File: src/rtl/hazard_scoreboard.sv
// rtl/hazard_scoreboard.sv - pipeline hazard scoreboard with stall, forward select and MD busy tracking
module hazard_scoreboard #(
  parameter int NSTAGE  = 3,
  parameter int REGW    = 5,
  parameter int TW      = 2,
  parameter int MUL_LAT = 5,
  parameter int DIV_LAT = 10,
  localparam int SELW   = $clog2(NSTAGE + 1)
) (
  input  logic            clk,
  input  logic            reset,
  input  logic [REGW-1:0] d_rs,
  input  logic [REGW-1:0] d_rt,
  input  logic [TW-1:0]   d_rs_use,
  input  logic [TW-1:0]   d_rt_use,
  input  logic [REGW-1:0] d_tar,
  input  logic [TW-1:0]   d_tnew,
  input  logic            d_md_start,
  input  logic            d_md_div,
  input  logic            d_md_use,
  output logic            stall,
  output logic [SELW-1:0] fwd_rs_sel,
  output logic [SELW-1:0] fwd_rt_sel,
  output logic            md_busy
);

  localparam int MD_MAX = (MUL_LAT > DIV_LAT) ? MUL_LAT : DIV_LAT;
  localparam int CW     = $clog2(MD_MAX + 1);

  // Entry k describes the instruction currently in stage k+1 (E, M, W, ...)
  logic [REGW-1:0] tar_q  [NSTAGE];
  logic [TW-1:0]   tnew_q [NSTAGE];
  logic [CW-1:0]   md_cnt_q;

  logic            stall_raw;
  logic [SELW-1:0] rs_sel_raw;
  logic [SELW-1:0] rt_sel_raw;
  logic            rs_found;
  logic            rt_found;

  // Hazard detection and youngest-match forward selection against the scoreboard
  always_comb begin
    stall_raw  = 1'b0;
    rs_sel_raw = '0;
    rt_sel_raw = '0;
    rs_found   = 1'b0;
    rt_found   = 1'b0;
    for (int k = 0; k < NSTAGE; k++) begin
      if (d_rs != '0 && tar_q[k] == d_rs) begin
        if (d_rs_use < tnew_q[k]) stall_raw = 1'b1;
        if (!rs_found) begin
          rs_found   = 1'b1;
          rs_sel_raw = (tnew_q[k] == '0) ? SELW'(k + 1) : '0;
        end
      end
      if (d_rt != '0 && tar_q[k] == d_rt) begin
        if (d_rt_use < tnew_q[k]) stall_raw = 1'b1;
        if (!rt_found) begin
          rt_found   = 1'b1;
          rt_sel_raw = (tnew_q[k] == '0) ? SELW'(k + 1) : '0;
        end
      end
    end
    if (d_md_use && md_cnt_q != '0) stall_raw = 1'b1;
  end

  assign stall      = reset & stall_raw;
  assign fwd_rs_sel = reset ? rs_sel_raw : '0;
  assign fwd_rt_sel = reset ? rt_sel_raw : '0;
  assign md_busy    = reset & (md_cnt_q != '0);

  // Scoreboard shift: a stalled Decode inserts a bubble, older entries age by one cycle
  always_ff @(posedge clk) begin
    if (!reset) begin
      for (int k = 0; k < NSTAGE; k++) begin
        tar_q[k]  <= '0;
        tnew_q[k] <= '0;
      end
    end else begin
      for (int k = 1; k < NSTAGE; k++) begin
        tar_q[k]  <= tar_q[k-1];
        tnew_q[k] <= (tnew_q[k-1] == '0) ? '0 : tnew_q[k-1] - TW'(1);
      end
      tar_q[0]  <= stall ? '0 : d_tar;
      tnew_q[0] <= stall ? '0 : d_tnew;
    end
  end

  // MD busy counter: load on an issuing mult/div, otherwise count down to zero
  always_ff @(posedge clk) begin
    if (!reset) begin
      md_cnt_q <= '0;
    end else if (d_md_start && !stall) begin
      md_cnt_q <= d_md_div ? CW'(DIV_LAT) : CW'(MUL_LAT);
    end else if (md_cnt_q != '0) begin
      md_cnt_q <= md_cnt_q - CW'(1);
    end
  end

endmodule

File: config.mk
export PLATFORM = asap7
export DESIGN_NAME = hazard_scoreboard
export DESIGN_NICKNAME = d
export VERILOG_FILES = /design/src/rtl/hazard_scoreboard.sv
export SDC_FILE = /design/constraint.sdc
export NUM_CORES = 1
export LEC_CHECK = 0
export BUFFER_PORTS_ARGS = -buffer_cell BUFx4_ASAP7_75t_R
export CORE_MARGIN = 1.2
export CORE_UTILIZATION = 29
export CORNER = TC
export DETAILED_ROUTE_END_ITERATION = 10
export SETUP_SLACK_MARGIN = 50.0
export SLEW_MARGIN = 20
export SYNTH_ARGS = -nofsm -noshare
export SYNTH_HDL_FRONTEND = slang
export SYNTH_SLANG_ARGS = --single-unit
File: constraint.sdc
# times in ps, capacitances in fF
create_clock -name clk -period 333 [get_ports clk]
set_clock_uncertainty 15 [all_clocks]
set_input_delay 33.3 -clock clk [delete_from_list [all_inputs] [get_ports clk]]
set_output_delay 33.3 -clock clk [all_outputs]
set_load 1 [all_outputs]
==> key figures, run 1 <==
Setup path
  – Crit path required time: 285 ps
  – Peak per-stage delay on the critical path: 71 ps
  – CP Launch Type: flip-flop
  – Crit-path cells: XNOR2x2 > OR3x1 > OR3x1 > OA211x2 > AOI21x1 > BUFx4f
  – Data arrival, critical path: 306 ps
  – Top delay family on crit path: flip-flops
  – CP max FO: 3
  – Critical path endpoint category: output port
  – CP Buf/Inv Count: 1
  – Critical R2R Launch: tar_q[0][3]
  – Critical path's most frequent cell: OR3x1
  – Crit path kind: reg -> out
  – CP max stage cell: DFFHQNx1
  – Crit path from: tar_q[0][3]

Clock network
  – Root Buffer: BUFx2
  – CTS tree: done
  – CTS Buf Count: 3
  – Clock transition at path regs: 45 ps
  – H-tree Lvls: 1
  – Clk buf depth: 2
  – Clk Latency, worst-skew pair: 51 ps
  – Clk sinks: 25

Pwr
  – Net Sw Frac: 28.7%
  – Clock network power share: 19.0%
  – Switching Power: 0.0752 mW
  – Power Internal: 0.187 mW
  – Sequential share of power: 41.7%
  – VDD IR max: 2.17 mV
  – Gate power share: 39.3%
  – Pwr Density: 8450 nW/um2
  – P_leak: 28.1 nW

Global routing
  – Gr ovfl total: 0
  – Total GRT Usage: 4.30%
  – First-pass GRT wire length: 683 um
  – Vias in the first global route: 1,517
  – Pin count of the biggest net entering global routing: 17

Drt
  – WL/cell: 1.55 um
  – # DRC: 0
  – Initial DRC count: 23
  – WL final: 440 um
  – DRT antenna net count: 0
  – Drt first pass iters: 3
  – Via density per instance: 5.62
  – Via count: 1,596

Place
  – Final GP Congestion: 0.550
  – Post-Place Cells: 250
  – I/O Buffers: 31
  – DP HPWL: 352 um
  – Post-DP Area: 27.5 um2

Timing
  – Worst slew margin: 82.6%
  – Final Max Slew Viols: 0
  – Final worst slack: -21.4 ps
  – Final hold vios: 0
  – Peak Freq: 2820 MHz
  – # setup viols final: 5
  – RSZ-0062 raised after global routing: true
  – Fin crit share: 106%
  – Setup_tns: -49.1 ps
  – Worst hold slack: 3.39 ps
  – Slew @ Worst Pin: 55.7 ps
  – Tmin final: 354 ps

Yosys
  – Yosys warns: 3
  – Post-Syn Nets: 181
  – Sequential cell area fraction in the yosys report: 32.4%
  – Avg Inst Size Synth: 0.145 um2
  – Post-synthesis instance total: 155
  – Yosys cell types: 35
  – Post-Syn Area: 22.5 um2
  – FF+latch count, synth: 25

Floorplan
  – Die Footprint: 125 um2
  – Die Span X: 11.2 um
  – Initial Util: 29.7%
  – Std cell rows: 32
  – Boundary pin count: 32
  – Die H: 11.2 um
  – Core box area: 75.6 um2

Status
  – Status: finished, violations left
  – Failing checks: negative setup slack

Cells and area
  – Footprint of the multi-input gates: 15.2 um2
  – Final instance area: 31.0 um2
  – Diodes inserted: 0
  – Filler cells: 386
  – Layout Cells excl Fill: 284
  – Core Util, Final: 41.0%
  – Storage element area: 7.29 um2
  – Nets@finish: 247
  – Most common cell after layout, fill and taps aside: BUFx4
  – Most frequent cells in the layout: BUFx4, DFFHQNx1, XOR2x2, BUFx3, BUFx2
  – Layout cell share with drive strength beyond 1: 61.4%
  – Area growth syn-to-layout: 38.1%

Flow run
  – Max cap viols: 0

Worst hold path
  – Hold Path Class: in -> reg
  – Start point of the worst hold path: d_tnew[1]
-- layout make-up --
cell class | count | area share, %
multi-input cells | 120 | 49.0
flip-flops and latches | 25 | 23.5
repair buffers | 63 | 19.0
well taps | 64 | 6.02
clock buffers | 4 | 1.36
inverters | 8 | 1.13
-- layer usage --
metal | GRT usage (%) | wire length, um | vias to the layer above
M1 | - | - | 664
M2 | 9.63 | 188 | 845
M3 | 8.58 | 207 | 76
M4 | 1.94 | 34 | 11
M5 | 0.703 | 8 | 0
M6 | 0 | 0 | 0
M7 | 0 | 0 | -
-- per-stage QoR --
step,worst slack [ps],total power [mW]
floorplan,54.8,0.180
global placement,17.7,0.201
detailed placement,15.7,0.201
CTS,-27.6,0.259
global route,-31.4,0.271
finish,-21.4,0.262
-- path summary, 6_finish.rpt --
| kind | endpoint | slack, ps | cells after the start |
|---|---|---|---|
| worst min-delay path | tnew_q[0][1] | 3 | 3 |
| worst max register to register | tnew_q[0][0] | 23 | 7 |
| worst max-delay path | stall | -21 | 6 |
| worst min register to register | tar_q[0][12] | 49 | 1 |
-- cell usage after synthesis --
library cell | instances | area share [%]
DFFHQNx1 | 25 | 32
XOR2x2 | 21 | 15
AND3x1 | 13 | 5.1
NOR2x1 | 13 | 5.1
XNOR2x2 | 10 | 7.1
AND2x2 | 8 | 3.1
INVx1 | 8 | 1.6
NAND2x1 | 7 | 2.7
AND4x1 | 5 | 2.3
OA211x2 | 5 | 2.6
AO21x2 | 4 | 1.8
MAJx2 | 3 | 1.8
OR2x2 | 3 | 1.2
OR3x1 | 3 | 1.2
AND2x4 | 2 | 1.3
AO21x1 | 2 | 0.78
AOI21x1 | 2 | 1.0
NAND3x1 | 2 | 1.4
OAI22x1 | 2 | 1.3
OR5x1 | 2 | 1.0
AND3x4 | 1 | 0.91
AND4x2 | 1 | 0.52
AND5x1 | 1 | 0.52
AO32x1 | 1 | 0.52
AOI211x1 | 1 | 0.78
BUFx2 | 1 | 0.32
BUFx3 | 1 | 0.39
MAJx3 | 1 | 0.65
NAND3x2 | 1 | 1.3
NOR3x2 | 1 | 1.3
OA31x2 | 1 | 0.97
OR2x4 | 1 | 0.52
OR4x1 | 1 | 0.45
OR4x2 | 1 | 0.52
OR5x2 | 1 | 0.58
-- worst min-delay path, delay by kind of cell --
| family | cells | cell delay [ps] |
|---|---|---|
| simple gates | 1 | 18 |
| buf+inv | 2 | 39 |
-- timing repair --
action                     4_1_cts  5_1_grt
pin swaps                       16        8
setup buffers                    9        8
setup endpoints to repair       17       17
resized for setup               13        3
hold endpoints to repair        11        5
hold buffers                     8        5
-- power by group through the flow --
stage	registers [mW]	clock network, mW	logic [mW]
after floorplan	0.114	0	0.0654
after global placement	0.115	0	0.0857
after detailed placement	0.115	0	0.0857
after CTS	0.110	0.0506	0.0981
after global routing	0.110	0.0534	0.108
final	0.109	0.0499	0.103
-- registers in the layout, summed over array words and instances, names as in the netlist --
signal    count
tar_q        15
md_cnt_q      4
tnew_q        6
-- logic make-up (layout without fill, tap and decap cells) --
family	Yosys count	in the layout	synth area share, %
fa+ha+maj	4	4	2.40
xor+xnor	31	31	22.1
buf+inv	10	75	2.27
simple gates	67	67	31.0
flops	25	25	32.4
compound gates	18	18	9.80
Power figures use the tool's default switching activity.
==> run 2: changes to the inputs <==
Settings changed: REMOVE_ABC_BUFFERS from default to 1.
==> run 2 against run 1 <==
Effect of this change: first-iteration DRC count is 4.3% lower; combinational power barely moved; non-clock buffer count down 1; clock power down 14%; wire length is 3.9% lower; the run still ends with negative setup slack unresolved; flip-flop and latch count unchanged.
==> key figures, run 2 (synthesis gave the netlist of run 1 again) <==
Cells and area
  – Diodes inserted: 0
  – Area growth syn-to-layout: 37.4%
  – Nets@finish: 246
  – Filler cells: 365
  – Storage element area: 7.29 um2
  – Layout cell share with drive strength beyond 1: 62.1%
  – Largest register FFs: 15
  – Footprint of the multi-input gates: 15.2 um2
  – Top Registers: tar_q x15, tnew_q x6, md_cnt_q x4
  – Layout Cells excl Fill: 283
  – Biggest register: tar_q
  – Most common cell after layout, fill and taps aside: BUFx4
  – Core Util, Final: 40.8%
  – Most frequent cells in the layout: BUFx4, DFFHQNx1, XOR2x2, BUFx2, BUFx3

Floorplan
  – Die Footprint: 125 um2
  – Die H: 11.2 um
  – Initial Util: 29.7%
  – Boundary pin count: 32
  – Std cell rows: 32
  – Die Span X: 11.2 um
  – Core box area: 75.6 um2

Place
  – DP HPWL: 346 um
  – Post-Place Cells: 251
  – Final GP Congestion: 0.546
  – I/O Buffers: 31

Setup path
  – CP max stage cell: DFFHQNx1
  – Peak per-stage delay on the critical path: 71 ps
  – Top delay family on crit path: flip-flops
  – CP Launch Type: flip-flop
  – Critical path's most frequent cell: OR3x1
  – Reg2Reg Setup Slack: 23 ps
  – CP max FO: 3
  – Data arrival, critical path: 310 ps
  – Critical path endpoint category: output port
  – Crit path required time: 285 ps
  – Crit-path cells: XNOR2x2 > OR3x1 > OR3x1 > OA211x2 > AOI21x1 > BUFx4f
  – CP Buf/Inv Count: 1
  – Crit path kind: reg -> out

Status
  – Status: finished, violations left
  – Failing checks: negative setup slack

Pwr
  – P_leak: 27.9 nW
  – Final Power: 0.256 mW
  – Pwr Density: 8290 nW/um2
  – VDD IR max: 1.80 mV

Clock network
  – CTS tree: done
  – Clk Latency, worst-skew pair: 54 ps
  – H-tree Lvls: 1
  – CTS Buf Count: 3
  – Clk buf depth: 2
  – Clk sinks: 25
  – Root Buffer: BUFx2
  – Clock transition at path regs: 50 ps

Worst hold path
  – Hold Path Class: in -> reg

Global routing
  – Gr ovfl total: 0
  – Pin count of the biggest net entering global routing: 17
  – Vias in the first global route: 1,565
  – First-pass GRT wire length: 707 um
  – Total GRT Usage: 4.42%

Timing
  – Final worst slack: -25.0 ps
  – Peak Freq: 2790 MHz
  – Fin crit share: 107%
  – # setup viols final: 5
  – Slew @ Worst Pin: 52.8 ps
  – Final hold vios: 0
  – RSZ-0062 raised after global routing: true
  – Worst slew margin: 83.5%
  – Tmin final: 358 ps
  – Final Max Slew Viols: 0

Drt
  – Via density per instance: 5.57
  – # DRC: 0
  – Via count: 1,577
  – M2 WL: 183 um
  – WL/cell: 1.49 um
  – DRT antenna net count: 0
  – Initial DRC count: 22
  – M3 WL: 188 um
  – Drt first pass iters: 2
  – WL final: 423 um
  – WL M4: 35 um

Flow run
  – Max cap viols: 0
[run 2: per-layer routing]
| metal | part of all wire [%] | up-vias | global-route usage [%] |
|---|---|---|---|
| M1 | - | 662 | - |
| M3 | 44 | 76 | 8.09 |
| M7 | 0 | - | 0 |
| M6 | 0 | 0 | 0 |
| M5 | 3.8 | 0 | 1.20 |
| M4 | 8.3 | 13 | 1.87 |
| M2 | 43 | 826 | 10.4 |
[run 2: timing repair]
action                     CTS  global route
hold endpoints to repair    11             0
pin swaps                   10             4
gates resized for setup     16             4
setup buffers                8             5
setup endpoints to repair   17            17
hold buffers                15             0
[run 2: layout make-up]
class / count / area share, %
inverter: 8 / 1.13
clock inverter: 1 / 0.378
tap: 64 / 6.05
multi-input combinational: 120 / 49.2
timing repair buffer: 62 / 18.9
clock buffer: 3 / 0.709
sequential: 25 / 23.6
[run 2: tightest hold or removal path, delay by kind of cell]
kind                   cells  cell delay, ps
AND/OR/NAND/NOR            1              17
buffers and inverters      1              23
AO/OA/AOI/OAI              1              20
[run 2: power breakdown]
group / leakage, nW / total [mW] / internal (mW) / switching (mW)
Clock: 0.358 / 0.0430 / 0.0117 / 0.0314
Combinational: 22.0 / 0.103 / 0.0635 / 0.0399
Sequential: 5.58 / 0.109 / 0.101 / 0.00800
Total: 27.9 / 0.256 / 0.177 / 0.0793
[run 2: metrics by stage]
stage          hold WS [ps]  instance area [um2]  setup slack [ps]  setup TNS (ps)
3_5_place_dp           48.5                 27.6              16.4               0
3_3_place_gp           48.2                 27.6              18.0               0
4_1_cts                1.96                 30.3             -25.4           -77.5
5_1_grt                1.16                 30.9             -34.4            -119
6_report               2.35                 30.9             -25.0           -76.5
2_1_floorplan          21.5                 22.3              54.8               0
[run 2: path summary, 6_finish.rpt]
| check | startpoint | endpoint | cells after the start |
|---|---|---|---|
| min | d_md_div | md_cnt_q[1] | 3 |
| max | tar_q[0][4] | stall | 6 |
| min reg2reg | tar_q[0][0] | tar_q[0][5] | 1 |
| max reg2reg | tar_q[0][4] | tnew_q[0][0] | 7 |
==> run 3: changes to the inputs <==
Settings changed: CORE_MARGIN 1.2 to 0.5, PLACE_DENSITY from default to 0.61.
==> run 3 against run 2 <==
Effect of this change: the flow still finishes with violations (negative setup slack); wire length shrank 1.4%; worst hold slack improved by 0.91 ps; setup slack better by 0.073 ps; final cell count grew 0.35%; power rose by 0.46%; critical path depth unchanged; clock power barely moved; sequential power barely moved; core utilization grew 0.17 points.
==> key figures, run 3 (synthesis gave the netlist of run 1 again) <==
Status
  – Status: finished, violations left
  – Failing checks: negative setup slack

Timing
  – Slew @ Worst Pin: 55.2 ps
  – Fin crit share: 107%
  – Tmin final: 358 ps
  – Peak Freq: 2790 MHz
  – RSZ-0062 raised after global routing: true
  – # setup viols final: 5
  – Final hold vios: 0
  – Worst slew margin: 82.8%
  – Final Max Slew Viols: 0
  – Setup_tns: -56.8 ps
  – Final worst slack: -24.9 ps

Clock network
  – Root Buffer: BUFx2
  – Clk sinks: 25
  – CTS tree: done
  – CTS Buf Count: 3
  – H-tree Lvls: 1
  – Clk Latency, worst-skew pair: 55 ps
  – Clk buf depth: 2
  – Clock transition at path regs: 52 ps

Drt
  – Via density per instance: 5.65
  – Top Metal Used: M5
  – WL/cell: 1.47 um
  – WL final: 417 um
  – DRT antenna net count: 0
  – WL M4: 30 um
  – Initial DRC count: 19
  – Drt first pass iters: 4
  – M3 WL: 200 um
  – Via count: 1,605
  – M2 WL: 174 um
  – # DRC: 0

Floorplan
  – Die H: 9.80 um
  – Die Span X: 9.80 um
  – Core box area: 75.6 um2
  – Initial Util: 29.7%
  – Std cell rows: 32
  – Die Footprint: 96.1 um2
  – Boundary pin count: 32

Setup path
  – Critical path endpoint category: output port
  – Reg2Reg Setup Slack: 12 ps
  – CP Launch Type: flip-flop
  – CP max FO: 3
  – Crit path required time: 285 ps
  – Crit path kind: reg -> out
  – Data arrival, critical path: 310 ps

Cells and area
  – Filler cells: 390
  – Nets@finish: 247
  – Area growth syn-to-layout: 38.0%
  – Core Util, Final: 41.0%
  – Layout cell share with drive strength beyond 1: 61.8%
  – Diodes inserted: 0
  – Largest register FFs: 15
  – Layout Cells excl Fill: 284
  – Top Registers: tar_q x15, tnew_q x6, md_cnt_q x4
  – Most common cell after layout, fill and taps aside: BUFx4
  – Biggest register: tar_q
  – Most frequent cells in the layout: BUFx4, DFFHQNx1, XOR2x2, BUFx2, BUFx3

Global routing
  – First-pass GRT wire length: 682 um
  – Total GRT Usage: 5.61%
  – Gr ovfl total: 0
  – Vias in the first global route: 1,574
  – Pin count of the biggest net entering global routing: 17

Flow run
  – Max cap viols: 0

Pwr
  – Sequential share of power: 42.3%
  – Net Sw Frac: 30.9%
  – VDD IR max: 2.11 mV
  – Gate power share: 41.0%
  – Clock network power share: 16.8%
  – Pwr Density: 8300 nW/um2
  – Power Internal: 0.178 mW
  – P_leak: 28.0 nW
  – Switching Power: 0.0794 mW
  – Final Power: 0.257 mW

Place
  – DP HPWL: 333 um
  – Final GP Congestion: 0.533
  – I/O Buffers: 31
  – Post-Place Cells: 251
  – Dpl ws: 16.7 ps

Worst hold path
  – Hold Path Class: in -> reg
[run 3: cell types whose count changed in the layout (fill, tap and decap cells not counted)]
cell     delta
AND3x2      -1
AND3x4      +1
BUFx3       +1
NAND2x1     +1
NAND2x2     -1
[run 3: area by class of cell]
type / instances / area [um2] / area share [%]
clock buffers: 3 / 0.219 / 0.706
clock inverters: 1 / 0.117 / 0.376
inverters: 8 / 0.350 / 1.13
multi-input cells: 120 / 15.2 / 49.1
flip-flops and latches: 25 / 7.29 / 23.5
well taps: 64 / 1.87 / 6.02
repair buffers: 63 / 5.93 / 19.1
[run 3: critical path, stage by stage, from the launching register on]
cell	delay, ps
DFFHQNx1	72
XNOR2x2	39
OR3x1	38
OR3x1	31
OA211x2	38
AOI21x1	15
BUFx4f	20
[run 3: through the flow]
step	area (um2)	hold slack, ps
after detailed placement	27.6	48.2
after global placement	27.6	47.4
after global routing	31.0	1.04
after CTS	30.5	2.62
final	31.0	3.26
after floorplan	22.3	21.5
[run 3: final timing paths]
| check | from | endpoint | depth (start not counted) |
|---|---|---|---|
| worst max-delay path | tar_q[0][2] | stall | 6 |
| worst min-delay path | d_md_div | md_cnt_q[1] | 3 |
| worst max register to register | tar_q[0][2] | md_cnt_q[3] | 8 |
| worst min register to register | tar_q[0][7] | tar_q[0][12] | 1 |
[run 3: power groups by stage]
stage | clock, mW | combinational, mW | sequential [mW]
finish | 0.0431 | 0.105 | 0.109
global route | 0.0471 | 0.110 | 0.109
CTS | 0.0440 | 0.103 | 0.109
detailed placement | 0 | 0.0866 | 0.115
global placement | 0 | 0.0866 | 0.115
floorplan | 0 | 0.0646 | 0.114
[run 3: per-layer routing]
metal	track usage [%]	up-vias
M4	1.89	17
M5	1.48	0
M1	-	664
M2	12.7	846
M7	0	-
M3	11.2	78
M6	0	0
[run 3: timing repair]
item,CTS,global route
pin swaps,12,9
setup endpoints to repair,17,17
resized for setup,19,1
setup buffers,9,5
hold buffers,15,0
endpoints found under the hold margin,11,0
